$ cat src/rtl/bin_bcd_scan_display.sv
// Sequential double-dabble binary-to-BCD converter feeding a multiplexed,
// registered 7-segment scan driver with leading-zero blanking and overflow dashes.
module bin_bcd_scan_display #(
    parameter int DIGITS   = 4,
    parameter int WIDTH    = 14,
    parameter int SCAN_DIV = 1000
) (
    input  logic              clk,
    input  logic              rst_n,
    input  logic              start,
    input  logic [WIDTH-1:0]  bin,
    input  logic              blank_lz,
    output logic              busy,
    output logic              done,
    output logic              ovf,
    output logic [6:0]        seg,
    output logic [DIGITS-1:0] an
);

    // Decimal digits needed for the largest WIDTH-bit value (2^WIDTH - 1).
    function automatic int calc_nbcd(input int w);
        int v;
        int n;
        v = (1 << w) - 1;
        n = 0;
        while (v > 0) begin
            v = v / 10;
            n++;
        end
        return n;
    endfunction

    localparam int NBCD     = calc_nbcd(WIDTH);
    localparam int CNT_W    = $clog2(WIDTH + 1);
    localparam int IDX_W    = (DIGITS > 1) ? $clog2(DIGITS) : 1;
    localparam int PRE_W    = $clog2(SCAN_DIV);

    localparam logic [CNT_W-1:0] CNT_LAST = CNT_W'(WIDTH - 1);
    localparam logic [PRE_W-1:0] PRE_LAST = PRE_W'(SCAN_DIV - 1);
    localparam logic [IDX_W-1:0] IDX_LAST = IDX_W'(DIGITS - 1);

    localparam logic [6:0] SEG_DASH = 7'b0000001;

    typedef enum logic {
        S_IDLE = 1'b0,
        S_CONV = 1'b1
    } state_t;

    function automatic logic [6:0] seg_decode(input logic [3:0] d);
        logic [6:0] s;
        case (d)
            4'd0:    s = 7'b1111110;
            4'd1:    s = 7'b0110000;
            4'd2:    s = 7'b1101101;
            4'd3:    s = 7'b1111001;
            4'd4:    s = 7'b0110011;
            4'd5:    s = 7'b1011011;
            4'd6:    s = 7'b1011111;
            4'd7:    s = 7'b1110000;
            4'd8:    s = 7'b1111111;
            4'd9:    s = 7'b1111011;
            default: s = 7'b0000000;
        endcase
        return s;
    endfunction

    // ------------------------------------------------------------------
    // Converter state
    // ------------------------------------------------------------------
    state_t              state_q, state_d;
    logic [WIDTH-1:0]    bin_sh_q, bin_sh_d;
    logic [4*NBCD-1:0]   bcd_q, bcd_d;
    logic [CNT_W-1:0]    cnt_q, cnt_d;
    logic                blank_lz_q, blank_lz_d;
    logic                done_q, done_d;
    logic                ovf_q, ovf_d;
    logic [4*DIGITS-1:0] disp_q, disp_d;
    logic [DIGITS-1:0]   mask_q, mask_d;

    logic [4*NBCD-1:0]   bcd_adj;
    logic [4*NBCD-1:0]   bcd_shift;
    logic                lost_bit;
    logic [4*DIGITS-1:0] disp_new;
    logic [DIGITS-1:0]   mask_new;
    logic                ovf_new;

    // ------------------------------------------------------------------
    // Scan state
    // ------------------------------------------------------------------
    logic [PRE_W-1:0]    presc_q, presc_d;
    logic [IDX_W-1:0]    idx_q, idx_d;
    logic [6:0]          seg_q, seg_d;
    logic [DIGITS-1:0]   an_q, an_d;
    logic [3:0]          cur_digit;
    logic                cur_blank;

    // Double-dabble correction: every nibble >= 5 gets +3 before the shift.
    for (genvar gi = 0; gi < NBCD; gi++) begin : g_adj
        assign bcd_adj[gi*4 +: 4] = (bcd_q[gi*4 +: 4] >= 4'd5) ?
                                    (bcd_q[gi*4 +: 4] + 4'd3) : bcd_q[gi*4 +: 4];
    end

    assign bcd_shift = {bcd_adj[4*NBCD-2:0], bin_sh_q[WIDTH-1]};
    // Never set with a correctly sized accumulator; folded into ovf so no bit is silently dropped.
    assign lost_bit  = bcd_adj[4*NBCD-1];

    // Displayed digits beyond the accumulator's reach are always zero.
    for (genvar gi = 0; gi < DIGITS; gi++) begin : g_disp
        if (gi < NBCD) begin : g_src
            assign disp_new[gi*4 +: 4] = bcd_shift[gi*4 +: 4];
        end else begin : g_zero
            assign disp_new[gi*4 +: 4] = 4'd0;
        end
    end

    if (NBCD > DIGITS) begin : g_ovf
        assign ovf_new = lost_bit | (|bcd_shift[4*NBCD-1:4*DIGITS]);
    end else begin : g_no_ovf
        assign ovf_new = lost_bit;
    end

    // Walk down from the top digit; blank until the first nonzero digit, never digit 0.
    always_comb begin
        logic seen;
        seen     = 1'b0;
        mask_new = '0;
        for (int i = DIGITS - 1; i >= 1; i--) begin
            if (disp_new[i*4 +: 4] != 4'd0) begin
                seen = 1'b1;
            end
            mask_new[i] = blank_lz_q & ~seen;
        end
    end

    always_comb begin
        state_d    = state_q;
        bin_sh_d   = bin_sh_q;
        bcd_d      = bcd_q;
        cnt_d      = cnt_q;
        blank_lz_d = blank_lz_q;
        done_d     = 1'b0;
        ovf_d      = ovf_q;
        disp_d     = disp_q;
        mask_d     = mask_q;
        case (state_q)
            S_IDLE: begin
                if (start) begin
                    state_d    = S_CONV;
                    bin_sh_d   = bin;
                    bcd_d      = '0;
                    cnt_d      = '0;
                    blank_lz_d = blank_lz;
                end
            end
            S_CONV: begin
                bin_sh_d = {bin_sh_q[WIDTH-2:0], 1'b0};
                bcd_d    = bcd_shift;
                cnt_d    = cnt_q + 1'b1;
                if (cnt_q == CNT_LAST) begin
                    // Final shift: publish value, blank mask and ovf on the done edge.
                    state_d = S_IDLE;
                    done_d  = 1'b1;
                    ovf_d   = ovf_new;
                    disp_d  = disp_new;
                    mask_d  = mask_new;
                end
            end
            default: state_d = S_IDLE;
        endcase
    end

    // Free-running prescaler and digit index, unaffected by conversions.
    always_comb begin
        presc_d = presc_q + 1'b1;
        idx_d   = idx_q;
        if (presc_q == PRE_LAST) begin
            presc_d = '0;
            idx_d   = (idx_q == IDX_LAST) ? '0 : (idx_q + 1'b1);
        end
    end

    always_comb begin
        cur_digit = 4'd0;
        cur_blank = 1'b0;
        for (int i = 0; i < DIGITS; i++) begin
            if (idx_d == IDX_W'(i)) begin
                cur_digit = disp_d[i*4 +: 4];
                cur_blank = mask_d[i];
            end
        end
    end

    // seg is built from next-state values so it always matches the registered display.
    always_comb begin
        if (ovf_d) begin
            seg_d = SEG_DASH;
        end else if (cur_blank) begin
            seg_d = 7'b0000000;
        end else begin
            seg_d = seg_decode(cur_digit);
        end
    end

    if (DIGITS == 1) begin : g_an_single
        assign an_d = 1'b1;
    end else begin : g_an_multi
        for (genvar gi = 0; gi < DIGITS; gi++) begin : g_an
            assign an_d[gi] = (idx_d == IDX_W'(gi));
        end
    end

    always_ff @(posedge clk or negedge rst_n) begin
        if (!rst_n) begin
            state_q    <= S_IDLE;
            bin_sh_q   <= '0;
            bcd_q      <= '0;
            cnt_q      <= '0;
            blank_lz_q <= 1'b0;
            done_q     <= 1'b0;
            ovf_q      <= 1'b0;
            disp_q     <= '0;
            mask_q     <= '0;
        end else begin
            state_q    <= state_d;
            bin_sh_q   <= bin_sh_d;
            bcd_q      <= bcd_d;
            cnt_q      <= cnt_d;
            blank_lz_q <= blank_lz_d;
            done_q     <= done_d;
            ovf_q      <= ovf_d;
            disp_q     <= disp_d;
            mask_q     <= mask_d;
        end
    end

    always_ff @(posedge clk or negedge rst_n) begin
        if (!rst_n) begin
            presc_q <= '0;
            idx_q   <= '0;
            seg_q   <= 7'b1111110;
            an_q    <= DIGITS'(1);
        end else begin
            presc_q <= presc_d;
            idx_q   <= idx_d;
            seg_q   <= seg_d;
            an_q    <= an_d;
        end
    end

    assign busy = (state_q == S_CONV);
    assign done = done_q;
    assign ovf  = ovf_q;
    assign seg  = seg_q;
    assign an   = an_q;

endmodule

$ cat config.mk
export PLATFORM = ihp-sg13g2
export DESIGN_NAME = bin_bcd_scan_display
export DESIGN_NICKNAME = d
export VERILOG_FILES = /design/src/rtl/bin_bcd_scan_display.sv
export SDC_FILE = /design/constraint.sdc
export NUM_CORES = 1
export LEC_CHECK = 0
export BUFFER_PORTS_ARGS = -buffer_cell sg13g2_buf_2
export CORE_ASPECT_RATIO = 1.2
export CORE_MARGIN = 22
export CORE_UTILIZATION = 60
export CTS_BUF_LIST = sg13g2_buf_4 sg13g2_buf_8
export DETAILED_ROUTE_END_ITERATION = 16
export GPL_ROUTABILITY_DRIVEN = 0
export HOLD_SLACK_MARGIN = 0.02
export PLACE_DENSITY = 0.8
export SYNTH_ARGS = -nofsm -noshare
export SYNTH_HDL_FRONTEND = slang
export SYNTH_SLANG_ARGS = --single-unit
$ cat constraint.sdc
create_clock -name clk -period 3.2 [get_ports clk]
set_input_delay 0 -clock clk [delete_from_list [all_inputs] [get_ports clk]]
set_output_delay 0 -clock clk [all_outputs]
set_load 0.005 [all_outputs]
== After elaboration in Yosys (flattened, before gate mapping) ==
Memories as Yosys holds them, arrays and structs flattened.
Cells that the tools add are included.
Word-level totals
  register bits after elaboration: 85
  memory bits (read-only): 112
  input bits: 18
  output and inout bits: 14
  word-level logic and storage cells: 86
  memories: 1
Memory list
  (name not given): words 16, width 7, rd ports 1, clocked after Yosys merged registers in 0, wr ports 0, RTL line 51  | case (d)
Cells by class
  $add $sub $neg: 8
  magnitude comparators: 5
  equality and inequality tests: 7
  multiplexer cells: 38
  bitwise operators: 8
  reduce and logical (&&, ||, !) cells: 6
Operators with widths (number)
  $mux W4: 12
  $pmux W20 S2: 1
  $mux W16: 2
  $pmux W14 S2: 1
  $add A4 B2 Y4 const B: 5
  $ge A4 B3 Y1 const B: 5
  $mux W20: 1
  $mux W14: 1
  $mux W7: 2
  $mux W1: 13
  $reduce_bool A4 Y1: 3
  $add A10 B1 Y10 const B: 1
  $eq A10 B10 Y1 const B: 1
  $mux W10: 1
  $pmux W4 S2: 1
  $eq A2 B2 Y1 const B: 3
  $add A4 B1 Y4 const B: 1
  $eq A4 B4 Y1 const B: 1
  $mux W2: 2
  $not A1 Y1: 4
  $reduce_or A4 Y1: 1
  $and A1 B1 Y1: 3
  $add A2 B1 Y2 const B: 1
  $eq A2 B1 Y1 const B: 1
  5 further kinds: 5

== Depth between registers and ports, before layout ==
Gate-level depths: netlist of the first run.
  depth in word-level cells: 16
  gate-level depth with buffers: 13
  gate-level depth less buffers: 9

== Worst setup path before layout of the first run ==
No wires, ideal clock.
  kind: register to register
  start point: reg cnt_q[0]
  end point: reg seg_q[6], in the netlist seg[6]
  library setup time: 122 ps
  arrival: 1405 ps
  data required time: 3078 ps
  path slack: 1673 ps
  stages on the path, launching flop included: 14
  path buffers: 4
  period minus slack after synthesis: 1527 ps
  path through: dfrbpq_1 nand3b_1 buf_2 or2_1 buf_4 inv_2 buf_8 mux4_1 o21ai_1 nand3_1 buf_8 inv_1 a21o_1 mux2_1
On the way
  longest elaborated chain between the ends: 10
  elaborated cells between the ends (all ways): 18
  classes of those cells: eq/ne (1); mux (16); memory (1)
RTL lines
  start: declaration: RTL line 73  | logic [CNT_W-1:0] cnt_q, cnt_d;
  start signal: assignment: RTL line 227  | cnt_q <= cnt_d;
  $eq A4 B4 Y1 *: RTL line 159  | if (cnt_q == CNT_LAST) begin
  $mux W16: RTL line 159
  $mux W16: RTL line 145  | case (state_q)
  $mux W4 (4 in a row): RTL line 186  | if (idx_d == IDX_W'(i)) begin
  $mem_v2 Z16 W7
  $mux W7: RTL line 197  | end else if (cur_blank) begin
  $mux W7 *: RTL line 195  | if (ovf_d) begin
  end signal: assignment: RTL line 245  | seg_q <= seg_d;
  end: declaration: RTL line 92  | logic [6:0] seg_q, seg_d;
Every way passes the cells marked *; elsewhere a longest branch is shown, timed or not.
A chain may end at the register's enable or synchronous reset.

== Worst setup path after layout of the first run ==
  start point: reg presc_q[8]
  end point: reg seg_q[6], in the netlist seg[6]
On the way
  longest elaborated chain between the ends: 10
  elaborated cells between the ends (all ways): 17
  classes of those cells: eq/ne (4); mux (11); reduce/logical (1); memory (1)
RTL lines
  start: declaration: RTL line 90  | logic [PRE_W-1:0] presc_q, presc_d;
  start signal: assignment: RTL line 243  | presc_q <= presc_d;
  $eq A10 B10 Y1 *: RTL line 176  | if (presc_q == PRE_LAST) begin
  $mux W2 *: RTL line 176
  $logic_not A2 Y1: RTL line 186
  $mux W4 (4 in a row): RTL line 186
  $mem_v2 Z16 W7
  $mux W7 *: RTL line 197
  $mux W7 *: RTL line 195
Marked as above.

==> impl_results.md, run 1 <==
- Worst Setup SP: presc_q[8]
- Via count: about 3600
- Post-CTS sizing: 0
- DRT iter0 DRCs: 233
- Buf/Inv on CP: 4
- Hpwl dp: a little under 10000 um
- Setup crit start kind: register
- Slew HR: 0.8478
- Yosys top cell area share: 0.5063
- Min Tclk post-route: ~2.2 ns
- Initial Util: 0.6188
- Post-synthesis instance area: 8225 um^2
- Clock root cell: buf_4
- Crit share post-route: 0.6761
- Global-route track usage on Metal3: 0.1004
- Register-to-register setup slack: a little over 1 ns
- Status: complete, but fails checks
- Final setup TNS: 0 ns
- CP endpoint kind: register
- Critical path arrival: ~2.4 ns
- Postcts setup bufs: 0
- Buffers on Ports: 31
- Final slew viol count: 0
- Critical hold path startpoint: blank_lz
- Clock sink count: 85
- Crit path top cell by count: buf_1
- Crit-path slowest cell: nor4_2
- Worst path required time: 3.42 ns
- Taps Inserted: 0
- CP delay by family, top: simple AND/OR/NAND/NOR gates
- Synth Flop Type: dfrbpq_1
- Crit path cell chain: nand4_1 > nor4_2 > buf_1 > buf_1 > and3_1 > o21ai_1 > nand3_1 > buf_1 > inv_1 > a21o_1 > mux2_1
- Synth warnings: 1
- Total Routing Usage GR: 0.07265
- Failing checks: fanout limit
- Max-fanout violation count: 1
- Antenna violations before repair: 0
- Top cells by area, synth: dfrbpq_1 (51%), o21ai_1 (6.9%), mux2_1 (4.4%)
- Max-cap violations: 0
- PwrDens: 409.1 nW/um^2
- H-tree level count: 4
- Post-DR wirelength/cell: 22.61 um
- Min-Delay Path Class: input port to register
- Core area: approximately 13000 um^2
- Syn_nets: just over 500
- Peak Freq: 462.2 MHz
- Seq/Total Area, Yosys: 0.5063
- Diodes inserted: 0
- DIE AREA: ~26000 um^2
- # hold bufs at CTS: 20
- Area grow syn2layout: 11.34%
- RSZ-0062 raised after global routing: no
- Routing usage on Metal2: 0.2024
- Hold EP: blank_lz_q
- Skew-Pair Late Insertion Delay: 0.33 ns
- CTS Buf Count: 17
- Drc violations: 0
- Max rail drop VDD: 3051 uV
- Most frequent cells in the layout: dfrbpq_1 (85), o21ai_1 (63), buf_1 (46)
- CTS clk-pin slew, worst paths: about 0.030 ns
- Layout cell share with drive strength beyond 1: 0.08808
- Clock buffer depth: 2
- Metal4 Track Usage GR: 0
- First-pass GRT wire length: ~22000 um
- Setup Skew: between 0.003 and 0.004 ns
- Largest net degree at the start of global routing: 17
- Number of detailed-route iterations in the first pass: 4
- Final wirelength: 13090 um
- Vias/cell: just over 6
- Worst Max-Slew Pin Slew: around 0.38 ns
- Syn Inst Count: just under 500
- Highest cell delay on the worst timing path: about 0.31 ns
- Post-route setup slack: around 1.0 ns
- Die X: between 150 and 200 um
- Kind of critical path: register to register
- NumNets Final: approximately 590
- R2R depth: 11
- Fillers: between 600 and 700
- Io pins: 32
- Total chip power: between 3000 and 4000 uW
- Synth cell types: 31
- Routed Antenna Nets: 0
- GRT Max-Usage Layer: Metal2
- Die height: between 150 and 200 um
- Yosys reg bits: 85
- Hold path cells: 3
- Final setup vio count: 0
- Fin. Hold Viols: 0
- Number of global-route vias before repair: between 3000 and 4000
- Row count: 33
- Post-Place Cells: approximately 530
- Critical R2R Launch: presc_q[8]
- CTS tree: done
- Reg2reg end: seg[6]
- Hold_ws: approximately 0.23 ns
- Most area-hungry cell type in the Yosys netlist: dfrbpq_1
- Non-filler instance count after layout: roughly 580
- Average cell area after synthesis: approximately 17 um^2
- Commonest non-fill, non-tap cell in the layout: dfrbpq_1
- Leak: approximately 0.32 uW
- Setup slack at placement: 1.081 ns
- Crit-path max FO: 8
- Total grt overflow: 0
## layout make-up
type                       instances  area, um^2  area share
clock buffer                      17       391.9     0.04280
clock inverter                    11       59.88    0.006539
inverter                          35       192.3     0.02100
multi-input combinational        334        3407      0.3721
sequential                        85        4164      0.4547
timing repair buffer              97       941.7      0.1028
## cells in the mapped netlist (10+ instances only)
cell	number
a21o_1	11
a21oi_1	24
a22oi_1	16
buf_1	21
buf_4	10
dfrbpq_1	85
inv_1	34
mux2_1	20
nand2_1	43
nand2b_1	26
nand3_1	13
nor2_1	27
nor2b_1	24
nor3_1	16
o21ai_1	63
## stage by stage
step	util	area (um^2)
2_1_floorplan	-	8225
3_3_place_gp	0.6304	8379
3_5_place_dp	0.6304	8379
4_1_cts	0.6889	9157
5_1_grt	0.6889	9157
6_report	0.6889	9157
## worst max path at each step
stage,to,slack [ns],depth (start not counted)
after floorplan,seg[6],1.67,13
after global placement,seg[6],1.18,11
after detailed placement,seg[6],1.08,11
after CTS,seg[6],1.05,11
after global routing,seg[6],0.85,11
final,seg[6],1.04,11
## where the power goes
group          internal [uW]  switching (uW)
logic                    491             534
clock network            387             270
registers               1900             168
total                   2770             972
## worst min-delay path: stages
cell and delay [ns]:
dlygate4sd3_1 0.35, buf_2 0.07, mux2_1 0.08
## per-layer routing
layer,up-vias,wire [um]
Metal1,1892,-
Metal2,1608,7385
Metal3,83,5249
Metal4,0,456
Metal5,-,0
## flip-flops by register name, indices dropped and copies added, names as in the netlist, 2 cells and up
register,flops
bcd_q,20
disp_q,16
bin_sh_q,14
presc_q,10
seg,7
an,4
cnt_q,4
mask_q,4
idx_q,2
## kinds of logic (layout without fill, tap and decap cells)
kind of cell           Yosys count  count (layout)  share of synthesized area
multiplexers                    24              24                    0.06266
XOR/XNOR                        15              15                    0.02647
AO/OA/AOI/OAI                  114             114                     0.1341
flip-flops                      85              85                     0.5063
buffers and inverters           76             160                    0.07942
AND/OR/NAND/NOR                181             181                     0.1911
(Power assumes the default switching activity.)
==> run 2: changes to the inputs <==
Settings changed: CORE_UTILIZATION 60 to 55, PLACE_DENSITY 0.8 to 0.77.
Clock period 3.2 ns to 1.9 ns, I/O delays scaled along.
==> impl_results.md, run 2 (synthesized netlist as in run 1, its figures left out) <==
- Status: complete, but fails checks
- Failing checks: fanout limit
- Reg2reg end: seg[1]
- Clock power share: 0.176
- H-tree level count: 4
- Post-route setup slack: about 0.14 ns
- CTS tree: done
- Initial Util: 0.5583
- Comb power frac: 0.276
- Taps Inserted: 0
- Setup Skew: around 0.0043 ns
- Min Tclk post-route: around 1.8 ns
- Crit-path slowest cell: dfrbpq_1
- Switching power: about 1700 uW
- Final setup vio count: 0
- Via count: approximately 3600
- Die height: around 180 um
- PwrDens: between 600 and 700 nW/um^2
- Worst Max-Slew Pin Slew: about 0.34 ns
- Antenna violations before repair: 0
- RSZ-0062 raised after global routing: no
- Io pins: 32
- Register-to-register setup slack: roughly 0.14 ns
- CTS clk-pin slew, worst paths: roughly 0.03 ns
- Min-Delay Path Class: input port to register
- Area grow syn2layout: 11.74%
- Register share of total power: 0.548
- Final slew viol count: 0
- Buf/Inv on CP: 3
- NumNets Final: between 500 and 600
- Number of global-route vias before repair: 3618
- Vias/cell: between 6 and 7
- DRT iter0 DRCs: slightly above 200
- Drc violations: 0
- Pint: about 4700 uW
- Skew-Pair Late Insertion Delay: about 0.33 ns
- CP endpoint kind: register
- Max-fanout violation count: 1
- Setup crit start kind: register
- Diodes inserted: 0
- DIE AREA: 27700 um^2
- Hold EP: bcd_q[10]
- Max rail drop VDD: between 9000 and 10000 uV
- Post-DR wirelength/cell: about 23 um
- Worst path required time: about 2.1 ns
- Number of detailed-route iterations in the first pass: 4
- Post-CTS sizing: 0
- CP delay by family, top: simple AND/OR/NAND/NOR gates
- Switching Fraction: 0.2616
- Max reg flops: 20
- Layout cell share with drive strength beyond 1: 0.09247
- Critical hold path startpoint: start
- R2R depth: 11
- Largest net degree at the start of global routing: 17
- Largest regs: bcd_q x20, disp_q x16, bin_sh_q x14
- Buffers on Ports: 31
- Most frequent cells in the layout: dfrbpq_1 (85), o21ai_1 (63), buf_1 (49)
- Total Routing Usage GR: 0.06925
- Reg with most FFs: bcd_q
- Critical path arrival: approximately 2 ns
- Die X: 155.6 um
- First-pass GRT wire length: ~22000 um
- Critical R2R Launch: presc_q[0]
- Hold path cells: 3
- Fin. Hold Viols: 0
- Row count: 35
- Crit-path max FO: 8
- Clock buffer depth: 2
- Kind of critical path: register to register
- Total grt overflow: 0
- Hpwl dp: roughly 10000 um
- Slew HR: 0.8655
- Final setup TNS: 0 ns
- Setup slack at placement: 0.05617 ns
- Peak Freq: between 500 and 600 MHz
- Clock sink count: 85
- CTS Buf Count: 17
- Crit share post-route: 0.9249
- Leak: ~0.4 uW
- Final wirelength: approximately 14000 um
- Crit path cell chain: nand3_1 > nor4_2 > buf_2 > buf_1 > and3_1 > o21ai_1 > nand3_1 > buf_1 > nand2b_1 > and2_1 > o21ai_1
- Max-cap violations: 0
- Hold_ws: ~0.068 ns
- Highest cell delay on the worst timing path: 0.22 ns
- Routed Antenna Nets: 0
- Clock root cell: buf_4
- Commonest non-fill, non-tap cell in the layout: dfrbpq_1
- Core area: approximately 15000 um^2
[run 2: area by class of cell]
cell class                      instances  area (um^2)
Timing Repair Buffer                  102        974.3
Sequential cell                        85         4164
Fill cell                             753         5543
Clock inverter                         11        59.88
Multi-Input combinational cell        334         3407
Clock buffer                           17        391.9
Inverter                               35        192.3
[run 2: worst max-delay path by stage]
stage,from,end,cells past startpoint
final,presc_q[0],seg[1],11
after global routing,presc_q[0],seg[6],10
after CTS,presc_q[1],seg[6],8
after detailed placement,presc_q[0],seg[6],8
after global placement,presc_q[8],seg[1],10
after floorplan,cnt_q[0],seg[6],13
[run 2: power groups by stage]
stage | sequential [uW] | clock [uW] | combinational, uW
final | 3470 | 1110 | 1750
after global routing | 3520 | 1200 | 1960
after CTS | 3470 | 1140 | 1740
after detailed placement | 3500 | 0 | 1700
after global placement | 3480 | 0 | 1640
after floorplan | 3350 | 0 | 1510
[run 2: worst reg2reg max path, delay by kind of cell, from the launching register on]
kind / cells / stage delay, ns
AO/OA/AOI/OAI: 2 / 0.19
buffers and inverters: 3 / 0.39
flip-flops: 1 / 0.22
AND/OR/NAND/NOR: 6 / 0.85
[run 2: per-layer routing]
layer | vias to the layer above | routed length [um] | GRT usage
Metal1 | 1907 | - | -
Metal2 | 1634 | 7788 | 0.1895
Metal3 | 95 | 5342 | 0.09799
Metal4 | 0 | 458 | 0.001004
Metal5 | - | 0 | 0
[run 2: stage by stage]
stage | cell area, um^2 | std cells | util | total power [uW]
after floorplan | 8225 | 495 | - | 4865
after global placement | 8404 | 534 | 0.5704 | 5115
after detailed placement | 8404 | 534 | 0.5704 | 5194
after CTS | 9166 | 581 | 0.6222 | 6353
after global routing | 9190 | 584 | 0.6238 | 6680
final | 9190 | 584 | 0.6238 | 6336
[run 2: timing repair]
action,in CTS,in global routing
endpoints found under the hold margin,20,0
hold buffers,19,0
setup endpoints to repair,0,7
setup buffers,0,3
==> run 3: changes to the inputs <==
Settings changed: CELL_PAD_IN_SITES_DETAIL_PLACEMENT set to 2, CELL_PAD_IN_SITES_GLOBAL_PLACEMENT set to 2, CORE_UTILIZATION 55 to 38, PLACE_DENSITY 0.77 to 0.78.
==> impl_results.md, run 3 (synthesized netlist as in run 1, its figures left out) <==
- CP endpoint kind: register
- Taps Inserted: 0
- Clock power share: 0.178
- H-tree level count: 4
- Antenna violations before repair: 0
- Vias/cell: 6.017
- Die height: just over 200 um
- Layout cell share with drive strength beyond 1: 0.09596
- First-pass GRT wire length: ~26000 um
- Min Tclk post-route: between 1.5 and 2 ns
- Total Routing Usage GR: 0.06066
- Final setup TNS: 0 ns
- Switching Fraction: 0.2666
- CTS clk-pin slew, worst paths: approximately 0.030 ns
- Number of detailed-route iterations in the first pass: 4
- Via count: about 3600
- Max-fanout violation count: 1
- Final wirelength: about 16000 um
- Leak: between 0.7 and 0.8 uW
- Worst path required time: about 2.0 ns
- Setup slack at placement: -0.05122 ns
- CTS tree: done
- Switching power: around 1700 uW
- Largest regs: bcd_q x20, disp_q x16, bin_sh_q x14
- Final slew viol count: 0
- Post-DR wirelength/cell: approximately 27 um
- CTS Buf Count: 17
- Crit-path max FO: 7
- Post-route setup slack: around 0.12 ns
- DRT iter0 DRCs: 161
- DIE AREA: 36580 um^2
- Comb power frac: 0.280
- Design area: 9293 um^2
- Peak Freq: 563.3 MHz
- Clock root cell: buf_8
- Routed Antenna Nets: 0
- Setup crit start kind: register
- Most frequent cells in the layout: dfrbpq_1 (85), o21ai_1 (63), buf_1 (57)
- Placed cell areas: approximately 8500 um^2
- Number of global-route vias before repair: between 3000 and 4000
- Worst Max-Slew Pin Slew: between 0.3 and 0.4 ns
- Register share of total power: 0.541
- Skew-Pair Late Insertion Delay: roughly 0.23 ns
- Core area: between 20000 and 25000 um^2
- Post-Place Cells: around 540
- Min-Delay Path Class: input port to register
- Post-CTS sizing: 0
- Kind of critical path: register to register
- Critical path arrival: 1.88 ns
- Total chip power: roughly 6400 uW
- Final setup vio count: 0
- Io pins: 32
- Clock buffer depth: 2
- Reg with most FFs: bcd_q
- Commonest non-fill, non-tap cell in the layout: dfrbpq_1
- Slew HR: 0.8601
- PwrDens: 694.0 nW/um^2
- Failing checks: fanout limit
- Initial Util: 0.3868
- Status: complete, but fails checks
- Max rail drop VDD: around 11000 uV
- Die X: ~180 um
- Clock sink count: 85
- NumNets Final: roughly 600
- Fin. Hold Viols: 0
- Max reg flops: 20
- Crit share post-route: 0.9343
- Row count: 42
- Hpwl dp: between 10000 and 15000 um
- Diodes inserted: 0
- Drc violations: 0
- Setup Skew: ~0.004 ns
- Buffers on Ports: 31
- Total grt overflow: 0
- Largest net degree at the start of global routing: 17
- Non-filler instance count after layout: between 500 and 600
- Area grow syn2layout: 12.99%
- Max-cap violations: 0
- Pint: around 4700 uW
-- run 3: critical path, cell delays in order (launching register included) --
cell	delay (ns)
dfrbpq_1	0.20
nand4_1	0.19
nor4_2	0.21
buf_2	0.14
and3_1	0.22
o21ai_1	0.11
nand3_1	0.07
buf_4	0.11
buf_1	0.07
buf_1	0.07
nand2b_1	0.07
and2_1	0.09
o21ai_1	0.09
-- run 3: metrics by stage --
step,util,hold WS (ns)
after CTS,0.4361,0.08794
after global placement,0.3977,0.1738
after global routing,0.4371,0.1211
after floorplan,-,0.09701
after detailed placement,0.3977,0.1810
final,0.4371,0.09562
-- run 3: layer usage --
layer   vias up  wire (um)  GRT usage
Metal3       31       6292    0.08479
Metal1     1921          -          -
Metal5        -          0          0
Metal2     1622       9479     0.1672
Metal4        0        115          0
-- run 3: layout make-up --
| cell class | instances | area [um^2] |
|---|---|---|
| timing repair buffer | 112 | 1069 |
| clock inverter | 11 | 59.88 |
| multi-input combinational | 334 | 3407 |
| sequential | 85 | 4164 |
| clock buffer | 17 | 401.0 |
| fill | 1372 | 11970 |
| inverter | 35 | 192.3 |
-- run 3: timing repair --
item / in CTS / in global routing
pin swaps: 1 / 2
setup endpoints to repair: 6 / 7
setup buffers: 7 / 2
endpoints found under the hold margin: 17 / 0
gates cloned: 0 / 0
hold buffers: 18 / 0
-- run 3: power groups by stage --
stage / clock [uW] / combinational (uW) / sequential (uW)
floorplan: 0 / 1510 / 3350
global placement: 0 / 1670 / 3490
detailed placement: 0 / 1750 / 3510
CTS: 1180 / 1810 / 3500
global route: 1240 / 2030 / 3550
finish: 1150 / 1810 / 3490
-- run 3: worst paths after layout --
check,startpoint,end,slack [ns],cells past startpoint
worst max-delay path,presc_q[8],seg[1],0.12,12
worst min-delay path,start,bcd_q[3],0.1,3
worst max register to register,presc_q[8],seg[1],0.12,12
worst min register to register,bin_sh_q[3],bin_sh_q[4],0.29,2
max in group asynchronous,rst_n,presc_q[4],0.90,5
min in group asynchronous,rst_n,disp_q[13],0.38,2
